The PDK used here is IHP SG13G2 with a modified .lib file: the timing, capacitance and power values were changed, while the .lef, .gds and wire RC files are unchanged. All results below are for the modified .lib, and differ from what the original PDK gives.

<file path="src/rtl/register_file_pkg.sv">
// Shared constants for the RISC-V integer register file.
package register_file_pkg;

  localparam int XLEN = 64;
  localparam int REG_ADDR_W = 5;
  localparam int NUM_REGS = 32;
  localparam logic [REG_ADDR_W-1:0] ZERO_REG = 5'd0;

endpackage

</file>
<file path="src/rtl/register_file_if.sv">
// Bus bundle between the datapath (master) and the register file (slave):
// one write port plus two combinational read ports.
interface register_file_if #(
  parameter int WORDSIZE = register_file_pkg::XLEN
);
  import register_file_pkg::*;

  logic                  write_en;
  logic [REG_ADDR_W-1:0] write_addr;
  logic [WORDSIZE-1:0]   write_data;
  logic [REG_ADDR_W-1:0] addr_a;
  logic [REG_ADDR_W-1:0] addr_b;
  logic [WORDSIZE-1:0]   data_a;
  logic [WORDSIZE-1:0]   data_b;

  modport master (
    output write_en, write_addr, write_data, addr_a, addr_b,
    input  data_a, data_b
  );

  modport slave (
    input  write_en, write_addr, write_data, addr_a, addr_b,
    output data_a, data_b
  );

endinterface

</file>
<file path="src/rtl/register_file_read_mux.sv">
// One combinational read port: selects a register by index, with index 0
// forced to zero so x0 never depends on what the storage holds.
module register_file_read_mux
  import register_file_pkg::*;
#(
  parameter int WORDSIZE = XLEN
) (
  input  logic [WORDSIZE-1:0]   regs_i [NUM_REGS],
  input  logic [REG_ADDR_W-1:0] addr_i,
  output logic [WORDSIZE-1:0]   data_o
);

  // Zero-latency select; x0 reads as zero regardless of storage
  always_comb begin
    data_o = '0;
    if (addr_i != ZERO_REG) begin
      data_o = regs_i[addr_i];
    end
  end

endmodule

</file>
<file path="src/rtl/register_file.sv">
// 32 x WORDSIZE integer register file: one synchronous write port, two
// combinational read ports, x0 hardwired to zero, async active-low clear.
// Reads see the stored array only, so a same-cycle write to the read
// address shows up just after the edge, never before it.
module register_file
  import register_file_pkg::*;
#(
  parameter int WORDSIZE = XLEN
) (
  input  logic           clk,
  input  logic           rst_n,
  register_file_if.slave bus
);

  logic [WORDSIZE-1:0] regs_q [NUM_REGS];
  logic [WORDSIZE-1:0] regs_d [NUM_REGS];

  // Write decode: only the addressed entry changes, and never x0
  always_comb begin
    regs_d = regs_q;
    if (bus.write_en && (bus.write_addr != ZERO_REG)) begin
      regs_d[bus.write_addr] = bus.write_data;
    end
  end

  // Storage; reset clears every entry at once and blocks writes while low
  always_ff @(posedge clk or negedge rst_n) begin
    if (!rst_n) begin
      for (int i = 0; i < NUM_REGS; i++) begin
        regs_q[i] <= '0;
      end
    end else begin
      regs_q <= regs_d;
    end
  end

  register_file_read_mux #(.WORDSIZE(WORDSIZE)) u_read_a (
    .regs_i (regs_q),
    .addr_i (bus.addr_a),
    .data_o (bus.data_a)
  );

  register_file_read_mux #(.WORDSIZE(WORDSIZE)) u_read_b (
    .regs_i (regs_q),
    .addr_i (bus.addr_b),
    .data_o (bus.data_b)
  );

endmodule

</file>
<file path="src/flat_wrapper.sv">
// flat-port wrapper written by rule: the top's interface ports become plain ports
module register_file_flat import register_file_pkg::*;
#(
  parameter int WORDSIZE = XLEN
)
  (clk, rst_n, bus_write_en, bus_write_addr, bus_write_data, bus_addr_a, bus_addr_b, bus_data_a, bus_data_b);
  register_file_if #(.WORDSIZE(WORDSIZE)) bus_i ();
  input  logic clk;
  input  logic rst_n;
  input wire logic [$bits(bus_i.write_en)-1:0] bus_write_en;
  input wire logic [$bits(bus_i.write_addr)-1:0] bus_write_addr;
  input wire logic [$bits(bus_i.write_data)-1:0] bus_write_data;
  input wire logic [$bits(bus_i.addr_a)-1:0] bus_addr_a;
  input wire logic [$bits(bus_i.addr_b)-1:0] bus_addr_b;
  output wire logic [$bits(bus_i.data_a)-1:0] bus_data_a;
  output wire logic [$bits(bus_i.data_b)-1:0] bus_data_b;
  assign bus_i.write_en = bus_write_en;
  assign bus_i.write_addr = bus_write_addr;
  assign bus_i.write_data = bus_write_data;
  assign bus_i.addr_a = bus_addr_a;
  assign bus_i.addr_b = bus_addr_b;
  assign bus_data_a = bus_i.data_a;
  assign bus_data_b = bus_i.data_b;
  register_file #(.WORDSIZE(WORDSIZE)) u_core (.clk(clk), .rst_n(rst_n), .bus(bus_i));
endmodule
</file>
<file path="config.mk">
export PLATFORM = ihp-sg13g2
export DESIGN_NAME = register_file_flat
export DESIGN_NICKNAME = d
export VERILOG_FILES = /design/src/rtl/register_file_pkg.sv /design/src/rtl/register_file_if.sv /design/src/rtl/register_file_read_mux.sv /design/src/rtl/register_file.sv /design/src/flat_wrapper.sv
export SDC_FILE = /design/constraint.sdc
export NUM_CORES = 2
export LEC_CHECK = 0
export BUFFER_PORTS_ARGS = -buffer_cell sg13g2_buf_2
export CAP_MARGIN = 40
export CORE_ASPECT_RATIO = 0.5
export CORE_UTILIZATION = 55
export DETAILED_ROUTE_END_ITERATION = 7
export LIB_FILES = /design/modified/sg13g2_stdcell_typ_1p20V_25C.lib
export PLACE_DENSITY = 0.79
export SYNTH_ARGS = -nofsm -noshare
export SYNTH_HDL_FRONTEND = slang
export SYNTH_HIERARCHICAL = 1
export SYNTH_SLANG_ARGS = --single-unit
export TNS_END_PERCENT = 10
</file>
<file path="constraint.sdc">
create_clock -name clk -period 1.2 [get_ports clk]
set_input_delay 0.12 -clock clk [delete_from_list [all_inputs] [get_ports clk]]
set_output_delay 0.12 -clock clk [all_outputs]
set_load 0.03 [all_outputs]
</file>
<file path="ihp-sg13g2_excerpts/config.mk">
# Excerpt of ihp-sg13g2/config.mk
# The design's config.mk overrides what is set with ?=.
export DONT_USE_CELLS += \
sg13g2_lgcp_1 \
sg13g2_sighold \
sg13g2_slgcp_1 \
sg13g2_dfrbp_2
export CORE_MARGIN ?= 17.5
export PLACE_DENSITY ?= 0.65
export MIN_ROUTING_LAYER    ?= Metal2
export MAX_ROUTING_LAYER    ?= Metal5
</file>
<file path="ihp-sg13g2_excerpts/tech.lef">
# Excerpt of ihp-sg13g2/lef/sg13g2_tech.lef
LAYER Metal1
  TYPE ROUTING ;
  DIRECTION HORIZONTAL ;
  PITCH 0.42 ;
  WIDTH 0.16 ;
END Metal1
LAYER Metal2
  TYPE ROUTING ;
  DIRECTION VERTICAL ;
  PITCH 0.48 ;
  WIDTH 0.20 ;
END Metal2
LAYER Metal3
  TYPE ROUTING ;
  DIRECTION HORIZONTAL ;
  PITCH 0.42 ;
  WIDTH 0.20 ;
END Metal3
LAYER Metal4
  TYPE ROUTING ;
  DIRECTION VERTICAL ;
  PITCH 0.48 ;
  WIDTH 0.20 ;
END Metal4
LAYER Metal5
  TYPE ROUTING ;
  DIRECTION HORIZONTAL ;
  PITCH 0.42 ;
  WIDTH 0.20 ;
END Metal5
# Excerpt of ihp-sg13g2/lef/sg13g2_stdcell.lef
SITE CoreSite
  CLASS CORE ;
  SIZE 0.48 BY 3.78 ;
END CoreSite
</file>
<file path="ihp-sg13g2_excerpts/setRC.tcl">
# Excerpt of ihp-sg13g2/setRC.tcl
# kohm/um and pF/um, for estimates until the routed wires are extracted.
set_layer_rc -layer Metal2 -resistance 2.53519E-03 -capacitance 1.69121E-04
set_layer_rc -layer Metal3 -resistance 1.54329E-03 -capacitance 1.82832E-04
set_layer_rc -layer Metal4 -resistance 6.31424E-04 -capacitance 1.66454E-04
set_layer_rc -layer Metal5 -resistance 6.84051E-04 -capacitance 8.57431E-05
set_wire_rc -signal -resistance 2.07259E-03 -capacitance 1.73072E-04
set_wire_rc -clock -resistance 2.48603E-03 -capacitance 1.44812E-04
</file>
<file path="ihp-sg13g2_excerpts/modified/cells.lib">
/* modified .lib (not the original values) */
/* An excerpt, not the whole library; the values are the modified ones that the flow read. Cells:
   for some kinds of gate, the type with the most total area after synthesis. Some cells of the
   worst setup path after layout are included. Some of that path's arcs have their delay table, with
   only the index points near the path's slews and loads. Of an arc's conditions, only those that
   set its delay on the path are kept. Further tables are examples, with their first few index
   points only. Everything else is left out. */
/* /design/modified/sg13g2_stdcell_typ_1p20V_25C.lib (modified) */
library (sg13g2_stdcell_typ_1p20V_25C) {
  delay_model : table_lookup;
  capacitive_load_unit (1,pf);
  leakage_power_unit : "1pW";
  time_unit : "1ns";
  voltage_unit : "1V";
  input_threshold_pct_fall : 50;
  input_threshold_pct_rise : 50;
  nom_voltage : 1.2;
  output_threshold_pct_fall : 50;
  output_threshold_pct_rise : 50;
  slew_lower_threshold_pct_fall : 20;
  slew_lower_threshold_pct_rise : 20;
  slew_upper_threshold_pct_fall : 80;
  slew_upper_threshold_pct_rise : 80;
  power_lut_template (POWER_7x7ds1) {
    variable_1 : input_transition_time;
    variable_2 : total_output_net_capacitance;
  }
  lu_table_template (TIMING_DELAY_7x7ds1) {
    variable_1 : input_net_transition;
    variable_2 : total_output_net_capacitance;
  }
  power_lut_template (passive_POWER_7x1ds1) {
    variable_1 : input_transition_time;
  }
  cell (sg13g2_a221oi_1) {
    area : 14.5152;
    cell_leakage_power : 118.392;
    pin (Y) {
      direction : "output";
      function : "!((A1*A2)+(B1*B2)+C1)";
      timing () {
        related_pin : "C1";
        timing_sense : negative_unate;
        timing_type : combinational;
        when : "(!A1 * !A2 * B1 * !B2)";
        cell_fall (TIMING_DELAY_7x7ds1) {
          index_1 ("0.0966, 0.174, 0.3294");
          index_2 ("0.001, 0.0234");
          values ( \
            "0.0281379, 0.0690155", \
            "0.0357241, 0.0886743", \
            "0.0456598, 0.118274" \
          );
        }
      }
    }
    pin (A1) {
      direction : "input";
      capacitance : 0.0025809;
    }
    pin (A2) {
      direction : "input";
      capacitance : 0.00261215;
    }
    pin (B1) {
      direction : "input";
      capacitance : 0.00254434;
    }
    pin (B2) {
      direction : "input";
      capacitance : 0.00262791;
    }
    pin (C1) {
      direction : "input";
      capacitance : 0.00248463;
    }
  }
  cell (sg13g2_and2_1) {
    area : 9.072;
    cell_leakage_power : 79.8138;
    pin (X) {
      direction : "output";
      function : "(A*B)";
      timing () {
        related_pin : "A";
        timing_sense : positive_unate;
        timing_type : combinational;
        cell_rise (TIMING_DELAY_7x7ds1) {
          index_1 ("0.0186, 0.0966");
          index_2 ("0.001, 0.0234");
          values ( \
            "0.0377896, 0.0769967", \
            "0.0561377, 0.0958996" \
          );
        }
      }
    }
    pin (A) {
      direction : "input";
      capacitance : 0.00287309;
    }
    pin (B) {
      direction : "input";
      capacitance : 0.00286582;
    }
  }
  cell (sg13g2_buf_1) {
    area : 7.2576;
    pin (X) {
      direction : "output";
      function : "A";
      timing () {
        related_pin : "A";
        timing_sense : positive_unate;
        timing_type : combinational;
        cell_fall (TIMING_DELAY_7x7ds1) {
          index_1 ("0.0186, 0.0966");
          index_2 ("0.039, 0.0648");
          values ( \
            "0.0970863, 0.136114", \
            "0.120418, 0.159477" \
          );
        }
      }
    }
    pin (A) {
      direction : "input";
      capacitance : 0.00183335;
    }
  }
  cell (sg13g2_buf_2) {
    area : 9.072;
    pin (X) {
      direction : "output";
      function : "A";
      timing () {
        related_pin : "A";
        timing_sense : positive_unate;
        timing_type : combinational;
        cell_rise (TIMING_DELAY_7x7ds1) {
          index_1 ("0.0186, 0.0966, 0.174");
          index_2 ("0.001, 0.0468, 0.078, 0.1296");
          values ( \
            "0.0381264, 0.0858174, 0.115578, 0.164504", \
            "0.0635857, 0.112012, 0.141739, 0.190632", \
            "0.0800584, 0.129492, 0.159265, 0.208218" \
          );
        }
      }
    }
    pin (A) {
      direction : "input";
      capacitance : 0.0021216;
    }
  }
  cell (sg13g2_buf_8) {
    area : 23.5872;
    cell_leakage_power : 505.664;
    pin (X) {
      direction : "output";
      function : "A";
      internal_power () {
        related_pin : "A";
        rise_power (POWER_7x7ds1) {
          index_1 ("0.0186, 0.0966");
          index_2 ("0.001, 0.1872, 0.312");
          values ( \
            "0.0321082, 0.0357804, 0.0359661", \
            "0.0314757, 0.0340167, 0.0348954" \
          );
        }
      }
    }
    pin (A) {
      direction : "input";
      capacitance : 0.00693828;
    }
  }
  cell (sg13g2_dfrbpq_1) {
    area : 48.9888;
    cell_leakage_power : 387.992;
    pin (Q) {
      direction : "output";
      function : "IQ";
      timing () {
        related_pin : "CLK";
        timing_sense : non_unate;
        timing_type : rising_edge;
        cell_rise (TIMING_DELAY_7x7ds1) {
          index_1 ("0.0186, 0.0966");
          index_2 ("0.001, 0.0234, 0.039");
          values ( \
            "0.103166, 0.146227, 0.174816", \
            "0.127963, 0.171403, 0.200068" \
          );
        }
      }
    }
    pin (CLK) {
      direction : "input";
      capacitance : 0.00274198;
      internal_power () {
        rise_power (passive_POWER_7x1ds1) {
          index_1 ("0.0186, 0.0966");
          values ( \
            "0.00883744, 0.0085284" \
          );
        }
      }
    }
    pin (D) {
      direction : "input";
      capacitance : 0.00140542;
    }
    pin (RESET_B) {
      direction : "input";
      capacitance : 0.00503579;
    }
    ff (IQ,IQN) {
      clear : "RESET_B'";
      clocked_on : "CLK";
      next_state : "D";
    }
  }
  cell (sg13g2_inv_2) {
    area : 7.2576;
    cell_leakage_power : 132.254;
    pin (Y) {
      direction : "output";
      function : "!(A)";
      timing () {
        related_pin : "A";
        timing_sense : negative_unate;
        timing_type : combinational;
        cell_rise (TIMING_DELAY_7x7ds1) {
          index_1 ("0.0186, 0.0966, 0.174");
          index_2 ("0.001, 0.0468, 0.078");
          values ( \
            "0.0151995, 0.0716568, 0.108417", \
            "0.028614, 0.107709, 0.145942", \
            "0.0351275, 0.136089, 0.178911" \
          );
        }
      }
    }
    pin (A) {
      direction : "input";
      capacitance : 0.00471015;
    }
  }
  cell (sg13g2_mux4_1) {
    area : 38.1024;
    cell_leakage_power : 506.823;
    pin (X) {
      direction : "output";
      function : "(A0*(!S0*!S1))+(A1*(S0*!S1))+(A2*(!S0*S1))+(A3*(S0*S1))";
      timing () {
        related_pin : "A0";
        timing_sense : positive_unate;
        timing_type : combinational;
        cell_rise (TIMING_DELAY_7x7ds1) {
          index_1 ("0.0186, 0.0966, 0.174");
          index_2 ("0.001, 0.0234, 0.039");
          values ( \
            "0.0742462, 0.117275, 0.141557", \
            "0.0920408, 0.135142, 0.159433", \
            "0.106922, 0.150535, 0.174837" \
          );
        }
      }
      internal_power () {
        related_pin : "S1";
        rise_power (POWER_7x7ds1) {
          index_1 ("0.0186, 0.0966, 0.174");
          index_2 ("0.001, 0.0234, 0.039");
          values ( \
            "0.00468498, 0.00487347, 0.00490226", \
            "0.00486982, 0.00509813, 0.00511312", \
            "0.00504115, 0.00521383, 0.00525919" \
          );
        }
      }
    }
    pin (A0) {
      direction : "input";
      capacitance : 0.00306064;
    }
    pin (A1) {
      direction : "input";
      capacitance : 0.00303571;
    }
    pin (A2) {
      direction : "input";
      capacitance : 0.00305916;
    }
    pin (A3) {
      direction : "input";
      capacitance : 0.00312709;
    }
    pin (S0) {
      direction : "input";
      capacitance : 0.00907366;
    }
    pin (S1) {
      direction : "input";
      capacitance : 0.00551985;
    }
  }
  cell (sg13g2_nand2_1) {
    area : 7.2576;
    cell_leakage_power : 46.31;
    pin (Y) {
      direction : "output";
      function : "!(A*B)";
      timing () {
        related_pin : "A";
        timing_sense : negative_unate;
        timing_type : combinational;
        cell_fall (TIMING_DELAY_7x7ds1) {
          index_1 ("0.0966, 0.174, 0.3294");
          index_2 ("0.001, 0.0234");
          values ( \
            "0.0476381, 0.149039", \
            "0.0591954, 0.181078", \
            "0.0750006, 0.23144" \
          );
        }
      }
    }
    pin (A) {
      direction : "input";
      capacitance : 0.00349198;
    }
    pin (B) {
      direction : "input";
      capacitance : 0.00360353;
    }
  }
  cell (sg13g2_nor2b_1) {
    area : 9.072;
    cell_leakage_power : 79.4574;
    pin (Y) {
      direction : "output";
      function : "!(A+!B_N)";
      timing () {
        related_pin : "A";
        timing_sense : negative_unate;
        timing_type : combinational;
        cell_rise (TIMING_DELAY_7x7ds1) {
          index_1 ("0.0186, 0.0966, 0.174");
          index_2 ("0.001, 0.0234");
          values ( \
            "0.0257851, 0.122704", \
            "0.0425255, 0.148453", \
            "0.0515499, 0.172865" \
          );
        }
      }
    }
    pin (A) {
      direction : "input";
      capacitance : 0.00298195;
    }
    pin (B_N) {
      direction : "input";
      capacitance : 0.00231125;
    }
  }
  cell (sg13g2_o21ai_1) {
    area : 9.072;
    cell_leakage_power : 81.0496;
    pin (Y) {
      direction : "output";
      function : "!((A1+A2)*B1)";
      timing () {
        related_pin : "A1";
        timing_sense : negative_unate;
        timing_type : combinational;
        cell_rise (TIMING_DELAY_7x7ds1) {
          index_1 ("0.0186, 0.0966, 0.174");
          index_2 ("0.001, 0.0234, 0.039");
          values ( \
            "0.062831, 0.210209, 0.311125", \
            "0.0896274, 0.24067, 0.341852", \
            "0.107051, 0.266739, 0.368291" \
          );
        }
      }
    }
    pin (A1) {
      direction : "input";
      capacitance : 0.00313554;
    }
    pin (A2) {
      direction : "input";
      capacitance : 0.00310676;
    }
    pin (B1) {
      direction : "input";
      capacitance : 0.00298496;
    }
  }
  cell (sg13g2_or2_1) {
    area : 9.072;
    cell_leakage_power : 103.406;
    pin (X) {
      direction : "output";
      function : "(A+B)";
      timing () {
        related_pin : "A";
        timing_sense : positive_unate;
        timing_type : combinational;
        cell_rise (TIMING_DELAY_7x7ds1) {
          index_1 ("0.0186, 0.0966");
          index_2 ("0.001, 0.0234");
          values ( \
            "0.0293107, 0.0636173", \
            "0.0486358, 0.0832146" \
          );
        }
      }
    }
    pin (A) {
      direction : "input";
      capacitance : 0.00234531;
    }
    pin (B) {
      direction : "input";
      capacitance : 0.00218226;
    }
  }
  cell (sg13g2_tielo) {
    area : 7.2576;
    cell_leakage_power : 45.6999;
    pin (L_LO) {
      direction : "output";
      function : "0";
    }
  }
}
</file>
# results with the modified .lib
== The excerpt's cells in the synthesized netlist ==
{| class="wikitable"
|+ Cells by type
! cell !! number !! total area (um^2)
|-
| dfrbpq_1 || 1984 || 97193.8
|-
| mux4_1 || 1094 || 41684.0
|-
| buf_8 || 342 || 8066.8
|-
| buf_1 || 277 || 2010.4
|-
| nand2_1 || 216 || 1567.6
|-
| a221oi_1 || 74 || 1074.1
|-
| buf_2 || 112 || 1016.1
|-
| o21ai_1 || 88 || 798.3
|-
| nor2b_1 || 34 || 308.4
|-
| and2_1 || 4 || 36.3
|-
| or2_1 || 2 || 18.1
|-
| inv_2 || 2 || 14.5
|-
| tielo || 1 || 7.3
|-
| types not in the excerpt (15) || 2656 || 46383.2
|-
| total || 6886 || 200179.0
|}

== Cell delays on the worst setup path of the routed design ==
Extracted parasitics: loads include the wires, and delays are computed at the effective capacitance, not at the whole load.

* Path type: input to output
* Arrival at the input port: 0.1200 ns

{| class="wikitable"
|+ Arc by arc
! cell !! arc !! edge in and out !! input wire delay (ns) !! input transition (ns) !! fanout !! output load (pF) !! cell delay (ns) !! arrival at the output (ns)
|-
| buf_2 || A->X || rise->rise || 0.0000 || 0.0000 || 4 || 0.0704 || 0.0992 || 0.2192
|-
| buf_1 || A->X || rise->rise || 0.0059 || 0.1025 || 6 || 0.0712 || 0.1910 || 0.4161
|-
| nand2_1 || A->Y || rise->fall || 0.0015 || 0.1989 || 2 || 0.0068 || 0.0948 || 0.5124
|-
| buf_1 || A->X || fall->fall || 0.0000 || 0.0702 || 5 || 0.0426 || 0.1175 || 0.6299
|-
| o21ai_1 || A1->Y || fall->rise || 0.0010 || 0.0930 || 1 || 0.0240 || 0.2426 || 0.8735
|-
| a221oi_1 || C1->Y || rise->fall || 0.0009 || 0.2458 || 1 || 0.0227 || 0.1001 || 0.9745
|-
| buf_2 || A->X || fall->fall || 0.0006 || 0.1052 || 1 || 0.0325 || 0.0970 || 1.0722
|}

* Data arrival time: 1.0728 ns
* Required time: 1.0800 ns
* Path slack: 0.0072 ns

# results with the modified .lib
==> impl_metrics.yaml <==
status:
  status: "finished with violations"
  violations: "max-fanout violations"
power:
  leakage_nw: 8600
  power_density_mw_per_mm2: 757
  ir_worst_vdd_v: 0.0184
job:
  cap_viol_max_count: 0
place:
  io_buffers: 209
  hpwl_microns: 341000
  dp_slack_ns: -0.230
  dp.cells: 8424
  place.gp.congestion: 0.490
  place_area_sq_mm: 0.205
sta:
  rsz0062_at_grt: "true"
  fin_crit_ns: 1.19
  slew_viol_final: 0
  final.setup.tns_ns: 0
  fin_crit_sh_pct: 99.4
  finalSetupViolCount: 0
  timing.final.ws_setup_ns: 0.00725
  drv_fanout: 1
  max_freq_mhz: 838
  finalHoldViolCount: 0
  slew_headroom_pct: 81.4
  tightest_slew_ns: 0.466
  skew_ns: 0
layout:
  area_delta_synth_final_pct: 11.2
  stdcell_count: 8817
  top_register: "u_core/regs_q"
  multiInputGateArea_sq_mm: 0.0891
  drive_above_1_share_pct: 16.1
  post-route-util_pct: 61.7
  design_area_sq_mm: 0.223
  n_fill_cell: 15564
  largest_register_ffs: 1984
  fin_nets: 8892
  reg_top3: "u_core/regs_q (1984)"
  ff_latch_area_sq_mm: 0.0972
clock_tree:
  cts_tree: "done"
  cts_max_path_buffers: 4
  numCtsBuffers: 321
  cts.sinks: 1984
  clk_latency_ns: 0.26
  cts.clk_slew.worst_paths_ns: 0.02
  ctsRootBufferMaster: "buf_16"
  ctsHtreeMaxLevel: 6
  cts_setup_buffers: 0
detailed_routing:
  metal4_length_microns: 14900
  routedWlPerCell_microns: 50.6
  dr_wl_metal3_microns: 213000
  drt_iter0_drc: 4193
  wl_metal2_microns: 218000
  drt_wl_total_microns: 446000
  viasPerCell: 7.85
  dr.pass1.iters: 5
  num_vias: 69251
  final_antenna_net_count: 0
  drc: 0
yosys:
  syn_inst: 6886
  ys_types: 28
  synth-seq-cells: 1984
  synthesis.area_sq_mm: 0.200
  synth_most_common_cell: "mux2_1"
  avgSynthCellArea_sq_um: 29.1
  yosysSeqAreaShare_pct: 48.6
  synthFlopType: "dfrbpq_1"
  synth.top_cells.by_area: "dfrbpq_1 49%, mux4_1 21%, mux2_1 20%, buf_8 4.0%, buf_1 1.0%"
  synth_top_area_share_pct: 48.6
  yosysTopAreaCell: "dfrbpq_1"
  yosys_warnings: 6
  yosys-top-cells-count: "2240 x mux2_1, 1984 x dfrbpq_1, 1094 x mux4_1"
floorplanning:
  start_util_pct: 55.5
  tap_cells: 0
  coreArea_sq_mm: 0.361
  rows: 112
  die_h_microns: 462
  fp.dieW_microns: 888
  die_area_sq_mm: 0.410
  ios: 210
setup_path:
  cp-start-kind: "primary input"
  cp_data_arrival_time_ns: 1.07
  critical_path_class: "primary input to output pin"
  cp_max_fo: 6
  worst_ep_required_time_ns: 1.08
  crit_path_end_kind: "output pin"
grt:
  grt_pass1_vias: 72652
  grt_overflow: 0
  grt_usage_pct: 13.4
  grt_pass1_wl_microns: 641000
  grt_max_degree: 9
  antenna_found_initial: 6
min_path:
  min_path_type: "flip-flop to flip-flop"
cell families after synthesis:
| kind of cell | share of synthesized area, % |
|---|---|
| muxes | 41.1 |
| DFF | 48.6 |
| buffers and inverters | 6.99 |
| and+or+nand+nor | 1.73 |
| AOI/OAI and AO/OA | 1.59 |
| other | 0.00363 |
final timing paths:
path                            slack, ns  cells past startpoint             endpoint                 from
worst max register to register       0.91                      1  u_core/regs_q[1065]  u_core/regs_q[1065]
worst max-delay path                0.007                      7       bus_data_b[51]        bus_addr_b[3]
max in group asynchronous            0.10                      6   u_core/regs_q[387]                rst_n
worst min-delay path                 0.20                      1  u_core/regs_q[1211]  u_core/regs_q[1211]
worst min register to register       0.20                      1  u_core/regs_q[1211]  u_core/regs_q[1211]
min in group asynchronous            0.28                      2   u_core/regs_q[455]                rst_n
cell type report:
type                    count  share of cell area, %
clock buffers             329                   6.71
repair buffers           2344                   9.12
flip-flops and latches   1984                   43.7
multi-input cells        4029                   40.0
diodes                      1                0.00245
tie cells                 128                  0.417
inverters                   2                0.00652
power by group:
part	switching, mW	internal [mW]
Clock	19.4	34.8
Sequential	7.15	85.3
Combinational	10.5	11.3
Total	37.1	131
worst max-delay path, stage by stage:
cell	delay, ns
buf_2	0.10
buf_1	0.19
nand2_1	0.09
buf_1	0.12
o21ai_1	0.24
a221oi_1	0.10
buf_2	0.10
through the flow:
step	power, mW	hold slack (ns)
4_1_cts	167	0.0861
5_1_grt	173	0.102
2_1_floorplan	106	0.184
3_5_place_dp	113	0.193
3_3_place_gp	112	0.192
6_report	168	0.197
per-layer routing:
layer	GRT usage [%]	up-vias	part of all wire (%)
Metal1	-	33070	-
Metal2	30.6	34241	49
Metal3	23.2	1906	48
Metal4	0.477	34	3.3
Metal5	0.0253	-	0.052
layout by cell type, fill, tap and decap left out, types with 2 or more instances in the layout:
cell / netlist / layout
nand2b_1: 77 / 77
mux4_1: 1094 / 1094
a22oi_1: 98 / 98
nand2_1: 216 / 196
mux2_1: 2240 / 2240
nand2_2: 5 / 25
tielo: 1 / 128
buf_1: 277 / 1293
or2_1: 2 / 2
buf_2: 112 / 864
nand3_1: 8 / 8
nor4_2: 3 / 3
a221oi_1: 74 / 74
dfrbpq_1: 1984 / 1961
nor2_1: 21 / 21
nor3_2: 14 / 14
buf_8: 342 / 24
nor2b_1: 34 / 20
buf_16: 28 / 330
and2_1: 4 / 3
dlygate4sd3_1: 0 / 64
nand4_1: 5 / 5
o21ai_1: 88 / 88
inv_2: 2 / 2
dfrbpq_2: 0 / 23
a21oi_1: 28 / 28
nor2b_2: 9 / 23
nor2_2: 8 / 8
buf_4: 111 / 98
what timing repair did:
action / CTS / global route
hold buffers: 64 / 0
resized for setup: 137 / 116
setup endpoints to repair: 125 / 108
hold endpoints to repair: 737 / 0
pin swaps: 10 / 7
No activity file was read; power rests on OpenSTA's default activity.
